<file path="config.mk">
export PLATFORM = asap7
export DESIGN_NAME = rgb_ycbcr_binarizer
export DESIGN_NICKNAME = d
export VERILOG_FILES = /design/src/rtl/rgb_ycbcr_binarizer.sv
export SDC_FILE = /design/constraint.sdc
export NUM_CORES = 1
export LEC_CHECK = 0
export BUFFER_PORTS_ARGS = -buffer_cell BUFx2_ASAP7_75t_R
export CORE_MARGIN = 1
export CORE_UTILIZATION = 30
export CORNER = BC
export CTS_BUF_LIST = BUFx4_ASAP7_75t_R
export DETAILED_ROUTE_END_ITERATION = 7
export PLACE_DENSITY = 0.48
export SETUP_SLACK_MARGIN = 40.0
export SLEW_MARGIN = 20
export SYNTH_ARGS = -nofsm -noshare
export SYNTH_HDL_FRONTEND = slang
export SYNTH_SLANG_ARGS = --single-unit
export TNS_END_PERCENT = 5
</file>
<file path="constraint.sdc">
# times in ps, capacitances in fF
create_clock -name clk -period 850 [get_ports clk]
set_input_delay 127.5 -clock clk [delete_from_list [all_inputs] [get_ports clk]]
set_output_delay 127.5 -clock clk [all_outputs]
set_load 3 [all_outputs]
</file>
<file path="src/rtl/rgb_ycbcr_binarizer.sv">
// RGB888 -> YCbCr444 (BT.601 integer) converter with a window-threshold mask on one
// channel; four-stage pipeline with frame syncs delayed to stay aligned with the data.
module rgb_ycbcr_binarizer #(
    parameter logic [1:0] BIN_SEL  = 2'd1,
    parameter logic [7:0] BIN_LOW  = 8'd77,
    parameter logic [7:0] BIN_HIGH = 8'd127
) (
    input  logic       clk,
    input  logic       rst_n,
    input  logic       per_frame_vsync,
    input  logic       per_frame_href,
    input  logic       per_frame_clken,
    input  logic [7:0] per_img_red,
    input  logic [7:0] per_img_green,
    input  logic [7:0] per_img_blue,
    output logic       post_frame_vsync,
    output logic       post_frame_href,
    output logic       post_frame_clken,
    output logic [7:0] post_img_Y,
    output logic [7:0] post_img_Cb,
    output logic [7:0] post_img_Cr,
    output logic       post_monoc,
    output logic       post_monoc_fall
);

    logic [15:0] p_ry, p_gy, p_by;
    logic [15:0] p_rb, p_gb, p_bb;
    logic [15:0] p_rr, p_gr, p_br;
    logic [15:0] y_sum, cb_sum, cr_sum;
    logic [7:0]  y3, cb3, cr3;
    logic [3:0]  vsync_sr, href_sr, clken_sr;
    logic        prev_monoc;
    logic [7:0]  sel3;
    logic        monoc_new;
    logic        valid3;

    // Stage 1: constant-coefficient products
    always_ff @(posedge clk or negedge rst_n) begin
        if (!rst_n) begin
            p_ry <= '0; p_gy <= '0; p_by <= '0;
            p_rb <= '0; p_gb <= '0; p_bb <= '0;
            p_rr <= '0; p_gr <= '0; p_br <= '0;
        end else begin
            p_ry <= {8'd0, per_img_red}   * 16'd77;
            p_gy <= {8'd0, per_img_green} * 16'd150;
            p_by <= {8'd0, per_img_blue}  * 16'd29;
            p_rb <= {8'd0, per_img_red}   * 16'd43;
            p_gb <= {8'd0, per_img_green} * 16'd85;
            p_bb <= {8'd0, per_img_blue}  * 16'd128;
            p_rr <= {8'd0, per_img_red}   * 16'd128;
            p_gr <= {8'd0, per_img_green} * 16'd107;
            p_br <= {8'd0, per_img_blue}  * 16'd21;
        end
    end

    // Stage 2: the +32768 offset keeps the chroma sums non-negative for any 8-bit input
    always_ff @(posedge clk or negedge rst_n) begin
        if (!rst_n) begin
            y_sum  <= '0;
            cb_sum <= '0;
            cr_sum <= '0;
        end else begin
            y_sum  <= p_ry + p_gy + p_by;
            cb_sum <= p_bb + 16'd32768 - p_rb - p_gb;
            cr_sum <= p_rr + 16'd32768 - p_gr - p_br;
        end
    end

    // Stage 3: truncate to the integer part
    always_ff @(posedge clk or negedge rst_n) begin
        if (!rst_n) begin
            y3  <= '0;
            cb3 <= '0;
            cr3 <= '0;
        end else begin
            y3  <= 8'(y_sum >> 8);
            cb3 <= 8'(cb_sum >> 8);
            cr3 <= 8'(cr_sum >> 8);
        end
    end

    always_comb begin
        sel3 = cb3;
        case (BIN_SEL)
            2'd0:    sel3 = y3;
            2'd2:    sel3 = cr3;
            default: sel3 = cb3;
        endcase
    end

    assign monoc_new = (sel3 >= BIN_LOW) && (sel3 <= BIN_HIGH);
    // Syncs are not a handshake: a pixel is valid when href & clken are both high.
    assign valid3    = href_sr[2] & clken_sr[2];

    always_ff @(posedge clk or negedge rst_n) begin
        if (!rst_n) begin
            vsync_sr <= '0;
            href_sr  <= '0;
            clken_sr <= '0;
        end else begin
            vsync_sr <= {vsync_sr[2:0], per_frame_vsync};
            href_sr  <= {href_sr[2:0],  per_frame_href};
            clken_sr <= {clken_sr[2:0], per_frame_clken};
        end
    end

    // Previous enabled pixel's mask on this line; cleared between lines
    always_ff @(posedge clk or negedge rst_n) begin
        if (!rst_n) begin
            prev_monoc <= 1'b0;
        end else if (!href_sr[2]) begin
            prev_monoc <= 1'b0;
        end else if (clken_sr[2]) begin
            prev_monoc <= monoc_new;
        end
    end

    // Stage 4: output registers
    always_ff @(posedge clk or negedge rst_n) begin
        if (!rst_n) begin
            post_img_Y      <= '0;
            post_img_Cb     <= '0;
            post_img_Cr     <= '0;
            post_monoc      <= 1'b0;
            post_monoc_fall <= 1'b0;
        end else begin
            post_img_Y      <= y3;
            post_img_Cb     <= cb3;
            post_img_Cr     <= cr3;
            post_monoc      <= monoc_new;
            post_monoc_fall <= valid3 & ~monoc_new & prev_monoc;
        end
    end

    assign post_frame_vsync = vsync_sr[3];
    assign post_frame_href  = href_sr[3];
    assign post_frame_clken = clken_sr[3];

endmodule

</file>
==> results.ini, run 1 <==
[logic_synthesis]
syn_inst = 1400
yosysTopAreaCell = DFFASRHQNx1
synth_top_area_share_pct = 35.6
synth_warnings = 1
ys_top_cells_by_area = DFFASRHQNx1 (36%), XNOR2x2 (11%), FAx1 (8.9%), XOR2x2 (6.4%), INVx1 (5.7%)
synth-seq-cells = 189
synth_common_cells = INVx1 (262), DFFASRHQNx1 (189), XNOR2x2 (139)
synth.avg_cell_area_um2 = 0.144
ys_types = 42
seq_area_frac_synth_pct = 35.6
synthArstFlopShare_pct = 100
synthFlopType = DFFASRHQNx1
synthesis.area_um2 = 201
yosysMostFrequentCell = INVx1

[global_routing]
grt-ovfl-total = 0
use_m2_pct = 14.4
m4_usage_pct = 1.55
top_usage_layer = M2
grt_pass1_wl_um = 5940
grt_usage_pct = 6.12
grt_start_max_net_pins = 76
grt_pass1_vias = 11100
grt_util_m3_pct = 12.4

[finish]
num-fill-cells = 3195
nNetsFinal = 1735
n_antenna_cell = 0
fin_util_pct = 33.5
final_area_um2 = 222
final_layout_size_suffix_gt1_share_pct = 34.5
area_growth_pct = 10.5
layout.cells.non_filler = 1869

[pwr]
p_per_area_mw_per_mm2 = 9560
p_leak_nw = 125
p_seq_share_pct = 27.8
p_comb_share_pct = 62.7
internal_power_mw = 1.31
sw_frac_of_total_pct = 38.1
pwr-share-clk_pct = 9.5
peakVddDrop_uv = 3600
p_switching_mw = 0.809

[timing]
finalSetupTns_ps = 0
rsz0062_at_grt = false
setup-violations-final = 0
hold_viol_final = 0
maxSlewHeadroom_pct = 50.7
fin_crit_ps = 521
fin_worst_skew_ps = 4.73
tightestPinTransition_ps = 158
fmax_mhz = 1920
finalCritPeriodShare_pct = 61.2
drv_slew = 0

[setup_path]
cp_slowest_cell = FAx1
cp-end-kind = flop
required_ps = 898
cp.arrival_ps = 569
path_cells = BUFx2, INVx1, FAx1, AND3x1, INVx1, FAx1, AND2x2, NOR2x1, AND3x1, OA211x2, AO22x1, AO32x1, XNOR2x1
slowest_delay_ps = 94
criticalPathCategory = in2reg
critPathMaxFanout = 20
critPathLaunchType = primary input

[clock_network]
clk_latency_ps = 63
holdBufCountCts = 0
cts_sinks = 189
cts_htree_levels = 4
cts_root_buf = BUFx4
cts_resized = 0
cts_tree = built
clk_path_buf_depth = 2
path_clk_slew_ps = 22
numCtsBuffers = 17
post-cts-setup-buffer-count = 0

[drt]
ant_nets = 0
wl_m2_um = 1590
drt_first_pass_iters = 4
drc_errors = 0
route.m3.wl_um = 1930
first_iter_violations = 291
vias = 11900
wl_m4_um = 181
wl_per_cell_um = 2.02
wl_um = 3780
vias_per_cell = 6.37

[die]
die-width_um = 27.9
design.die.area_um2 = 778
chipHeight_um = 27.9
core_um2 = 663
rows = 95
ioPinCount = 58
initial_utilization_pct = 30.3

[placement]
gp_congestion = 0.560
placed_cells = 1836
placed_area_um2 = 217
io_buffers = 57
dp_hpwl_um = 2970

[status]
status = complete, no violations

[run]
drv_cap = 0

[min_path]
hold_path.class = reg2reg

[power by group through the flow]
stage / logic (mW) / clock network [mW] / registers (mW)
floorplan: 1.21 / 0 / 0.589
global placement: 1.33 / 0 / 0.603
detailed placement: 1.34 / 0 / 0.604
CTS: 1.34 / 0.208 / 0.593
global route: 1.39 / 0.219 / 0.599
finish: 1.33 / 0.201 / 0.591
[through the flow]
step	power, mW	hold WS (ps)	worst slack [ps]
final	2.12	27.5	329
after global routing	2.21	29.0	320
after floorplan	1.80	30.8	328
after CTS	2.14	27.6	338
after detailed placement	1.94	31.1	268
after global placement	1.94	30.9	277
[kinds of logic after synthesis]
kind of cell | share of synthesized area (%)
buffers and inverters | 7.68
XOR/XNOR | 17.8
adder cells (fa/ha/maj) | 13.7
AND/OR/NAND/NOR | 11.6
AO/OA/AOI/OAI | 13.6
other | 0.0217
flip-flops | 35.6
[registers in the layout, summed over array words and instances (netlist names), 4 cells and up]
name,cells
p_by,13
p_gy,15
p_gb,14
clken_sr,4
p_br,10
cb_sum,8
post_img_Cb,8
vsync_sr,4
p_gr,10
p_rb,13
cr_sum,8
post_img_Cr,8
p_bb,6
cr3,8
href_sr,4
y_sum,8
p_rr,6
y3,8
cb3,8
p_ry,15
post_img_Y,8
[per-layer routing]
layer	vias up	share of wire, %
M1	4515	-
M2	6993	42
M3	356	51
M4	50	4.8
M5	0	2.2
M6	0	0
M7	-	0
[worst paths after layout]
| kind | startpoint | end | slack, ps | cells after the start |
|---|---|---|---|---|
| min in group asynchronous | rst_n | p_gr[7] | 73 | 1 |
| max in group asynchronous | rst_n | href_sr[0] | 627 | 3 |
| worst min-delay path | cr_sum[12] | cr3[4] | 28 | 1 |
| worst max register to register | p_gy[5] | y_sum[15] | 452 | 12 |
| worst max-delay path | per_img_red[4] | p_ry[13] | 329 | 13 |
| worst min register to register | cr_sum[12] | cr3[4] | 28 | 1 |
[cells in the final DEF (no fill, tap or decap), types with 3 or more instances in the layout]
cell / count
MAJx2: 73
TIEHIx1: 189
OR2x2: 21
OR3x1: 19
AO32x1: 10
AOI221x1: 4
XOR2x2: 80
XNOR2x1: 4
CKINVDCx5p33: 4
OAI21x1: 13
INVx1: 262
OA22x2: 3
DFFASRHQNx1: 189
BUFx2: 56
AND2x2: 67
AO21x1: 98
NOR2x1: 32
BUFx4: 20
OA21x2: 49
FAx1: 88
AND4x1: 15
AO22x1: 8
AND3x1: 51
OA211x2: 26
AOI21x1: 18
XNOR2x2: 139
OAI22x1: 4
INVx2: 6
NAND2x1: 42
AO221x1: 9
OR4x1: 7
[worst max-delay path: cells and delay by family]
family / cells / cell delay, ps
xor gates and xnor gates: 1 / 17
AOI/OAI and AO/OA: 3 / 56
adders and majority gates: 2 / 166
and+or+nand+nor: 4 / 94
buffers and inverters: 3 / 99
[cell type report]
cell class / instances / area (um^2) / area share (%)
Tie cell: 189 / 8.27 / 3.72
Sequential cell: 189 / 71.6 / 32.2
Inverter: 266 / 11.7 / 5.26
Clock inverter: 13 / 3.02 / 1.36
Clock buffer: 19 / 1.94 / 0.872
Tap cell: 238 / 6.94 / 3.12
Multi-Input combinational cell: 895 / 114 / 51.3
Timing Repair Buffer: 60 / 4.68 / 2.11
Note: power is estimated with default switching activity, not from simulation.
==> run 2, diff against run 1 <==
--- a/config.mk
+++ b/config.mk
@@ -5,6 +5,7 @@
 export SDC_FILE = /design/constraint.sdc
 export NUM_CORES = 1
 export LEC_CHECK = 0
+export ABC_AREA = 1
 export BUFFER_PORTS_ARGS = -buffer_cell BUFx2_ASAP7_75t_R
 export CORE_MARGIN = 1
 export CORE_UTILIZATION = 30
==> constraint.sdc (replaced) <==
# times in ps, capacitances in fF
create_clock -name clk -period 500 [get_ports clk]
set_input_delay 75 -clock clk [delete_from_list [all_inputs] [get_ports clk]]
set_output_delay 75 -clock clk [all_outputs]
set_load 3 [all_outputs]
==> run 2 against run 1 <==
  * Global-route usage down 0.17 points
  * Utilization about the same
  * Total power increased by 85%
  * Worst hold slack got worse by 18 ps
  * Area after synthesis is 5.5% higher
  * Register-to-register slack worse by 240 ps
  * Flip-flop and latch count did not move
  * Worst setup slack got worse by 210 ps
  * Sequential share of layout area is 1.8 points lower
  * First-iteration DRC count shrank 33%
  * Clock power is 70% higher
  * Synthesized cell count up 13%
  * Largest power group unchanged
==> results.ini, run 2 <==
[die]
design.die.area_um2 = 818  ; was 778 um^2
rows = 98  ; was 95
initial_utilization_pct = 30.2  ; was 30.3%
chipHeight_um = 28.6  ; was 27.9 um
ioPinCount = 58  ; unchanged
core_um2 = 703  ; was 663 um^2
die-width_um = 28.6  ; was 27.9 um

[pwr]
peakVddDrop_uv = 6620  ; was 3600 uV
p_per_area_mw_per_mm2 = 16700  ; was 9560 mW/mm^2
power.total_mw = 3.92  ; was 2.12 mW
p_leak_nw = 131  ; was 125 nW

[logic_synthesis]
synth.avg_cell_area_um2 = 0.135  ; was 0.144 um^2
synth_comb_area_leader = simple AND/OR/NAND/NOR gates  ; was XOR/XNOR gates
syn_inst = 1576  ; was 1400
ys_top_cells_by_area = DFFASRHQNx1 (34%), XOR2x2 (12%), FAx1 (8.5%), INVx1 (6.9%), NAND2x1 (5.8%)  ; was DFFASRHQNx1 (36%), XNOR2x2 (11%), FAx1 (8.9%), XOR2x2 (6.4%), INVx1 (5.7%)
yosys.area_share.adder_pct = 9.08  ; was 13.7%
synth-compound-area-share_pct = 13.4  ; was 13.6%
synth-seq-cells = 189  ; unchanged
synth_top_area_share_pct = 33.7  ; was 35.6%
ys_types = 41  ; was 42
yosysMostFrequentCell = INVx1  ; unchanged
synthesis.area_um2 = 212  ; was 201 um^2
yosysTopAreaCell = DFFASRHQNx1  ; unchanged
yosys.area_share.xor_xnor_pct = 16.4  ; was 17.8%
synthFlopType = DFFASRHQNx1  ; unchanged
synth_warnings = 1  ; unchanged
synth_common_cells = INVx1 (337), DFFASRHQNx1 (189), XOR2x2 (163)  ; was INVx1 (262), DFFASRHQNx1 (189), XNOR2x2 (139)
seq_area_frac_synth_pct = 33.7  ; was 35.6%
yosys.area_share.simple_pct = 19.2  ; was 11.6%
synthArstFlopShare_pct = 100  ; unchanged

[timing]
fin_crit_ps = 379
fin_worst_skew_ps = 5.47  ; was 4.73 ps
hold_viol_final = 0  ; unchanged
tightestPinTransition_ps = 211  ; was 158 ps
fmax_mhz = 2640
setup-violations-final = 0  ; unchanged
finalCritPeriodShare_pct = 75.8
drv_slew = 0  ; unchanged
rsz0062_at_grt = false  ; unchanged
worst_slack_ps = 121  ; was 329 ps
finalSetupTns_ps = 0  ; unchanged
whs_ps = 9.23  ; was 27.5 ps
maxSlewHeadroom_pct = 33.9  ; was 50.7%

[drt]
ant_nets = 0  ; unchanged
vias = 12600  ; was 11900
wl_um = 3890  ; was 3780 um
drt_first_pass_iters = 4  ; unchanged
drc_errors = 0  ; unchanged
wl_per_cell_um = 1.87  ; was 2.02 um
first_iter_violations = 195  ; was 291
vias_per_cell = 6.03  ; was 6.37

[setup_path]
worstRegToRegCells = 9  ; was 12
criticalPathCategory = in2reg  ; unchanged
r2r_slack_ps = 208  ; was 452 ps
cp-end-kind = flop  ; unchanged
r2r_end = cb_sum[15]  ; was y_sum[15]
cp.arrival_ps = 427  ; was 569 ps
r2r_start = p_by[1]  ; was p_gy[5]
critPathMaxFanout = 11  ; was 20
required_ps = 548  ; was 898 ps
critPathLaunchType = primary input  ; unchanged

[placement]
placed_cells = 2052  ; was 1836
io_buffers = 57  ; unchanged
gp_congestion = 0.554  ; was 0.560
placed_area_um2 = 231  ; was 217 um^2
dpl_worst_slack_ps = 57.3  ; was 268 ps
dp_hpwl_um = 3270  ; was 2970 um

[global_routing]
grt_pass1_wl_um = 6180  ; was 5940 um
grt-ovfl-total = 0  ; unchanged
grt_usage_pct = 5.95  ; was 6.12%
grt_start_max_net_pins = 83  ; was 76
grt_pass1_vias = 11800  ; was 11100

[run]
drv_cap = 0  ; unchanged

[min_path]
hold_path.class = in2reg  ; was reg2reg
hold_depth = 1  ; unchanged
hp-start = per_frame_clken  ; was cr_sum[12]
min_to = clken_sr[0]  ; was cr3[4]

[clock_network]
cts_resized = 0  ; unchanged
cts_htree_levels = 4  ; unchanged
path_clk_slew_ps = 23  ; was 22 ps
clk_latency_ps = 64  ; was 63 ps
clk_path_buf_depth = 2  ; unchanged
numCtsBuffers = 17  ; unchanged
cts_tree = built  ; unchanged
cts_sinks = 189  ; unchanged
cts_root_buf = BUFx4  ; unchanged
post-cts-setup-buffer-count = 0  ; unchanged
holdBufCountCts = 0  ; unchanged

[finish]
reg_top3 = p_gy (15), p_ry (15), p_gb (14)  ; unchanged
layout_common_cells = INVx1 (337), DFFASRHQNx1 (189), TIEHIx1 (189), XOR2x2 (163), NAND2x1 (141)  ; was INVx1 (262), DFFASRHQNx1 (189), TIEHIx1 (189), XNOR2x2 (139), AO21x1 (98)
nNetsFinal = 1943  ; was 1735
area_growth_pct = 10.8  ; was 10.5%
final_layout_size_suffix_gt1_share_pct = 25.3  ; was 34.5%
layout.cells.non_filler = 2085  ; was 1869
n_antenna_cell = 0  ; unchanged
fin_util_pct = 33.5  ; about the same
final_common_cell = INVx1  ; unchanged
final_area_um2 = 235  ; was 222 um^2

[status]
status = complete, no violations  ; unchanged

[run 2: cell types whose count changed after synthesis, moves of 63 or more]
cell	before	now
XNOR2x2	139	54
XOR2x2	80	163
NOR2x1	32	129
NAND2x1	42	141
INVx1	262	337
MAJx2	73	10
[run 2: per-layer routing]
| metal | up-vias | global-route usage, % | routed length [um] |
|---|---|---|---|
| M4 | 46 | 1.61 | 196 |
| M5 | 0 | 1.37 | 71 |
| M6 | 0 | 0 | 0 |
| M2 | 7322 | 14.1 | 1660 |
| M7 | - | 0 | 0 |
| M3 | 313 | 12.0 | 1970 |
| M1 | 4892 | - | - |
[run 2: kinds of logic (layout without fill, tap and decap cells)]
group / after synthesis / after routing
flip-flops: 189 / 189
buffers and inverters: 372 / 447
AND/OR/NAND/NOR: 439 / 439
adder cells (fa/ha/maj): 98 / 98
XOR/XNOR: 217 / 217
AO/OA/AOI/OAI: 260 / 260
other: 1 / 189
[run 2: how the worst max path moves through the flow]
stage / from / endpoint / slack, ps / cells past startpoint
after floorplan: per_img_green[3] / p_gy[11] / 83 / 15
after global placement: per_img_green[2] / p_gr[10] / 60 / 13
after detailed placement: per_img_green[2] / p_gr[10] / 57 / 13
after CTS: per_img_green[2] / p_gr[10] / 126 / 13
after global routing: per_img_green[2] / p_gr[10] / 118 / 13
final: per_img_green[2] / p_gr[10] / 121 / 13
[run 2: final cells by class]
class / count / area, um^2
Sequential cell: 189 / 71.6
Inverter: 349 / 15.5
Tie cell: 189 / 8.27
Multi-Input combinational cell: 1014 / 123
Tap cell: 246 / 7.17
Clock buffer: 18 / 1.84
Fill cell: 3430 / 468
Timing Repair Buffer: 66 / 5.07
Clock inverter: 14 / 2.70
[run 2: critical path, cell delays in order]
cell     delay (ps)
BUFx2            22
INVx1            34
FAx1             64
AND3x1           32
INVx1            14
FAx1             38
INVx1            24
NOR2x1           22
AO21x1           24
AOI21x1          14
OA21x2           19
OA21x2           16
XOR2x2           23
[run 2: report_power, final]
part / total, mW / internal (mW) / switching (mW) / leakage, nW
clock: 0.341 / 0.111 / 0.229 / 2.59
combinational: 2.57 / 1.24 / 1.33 / 106
sequential: 1.01 / 0.893 / 0.114 / 22.4
total: 3.92 / 2.25 / 1.67 / 131
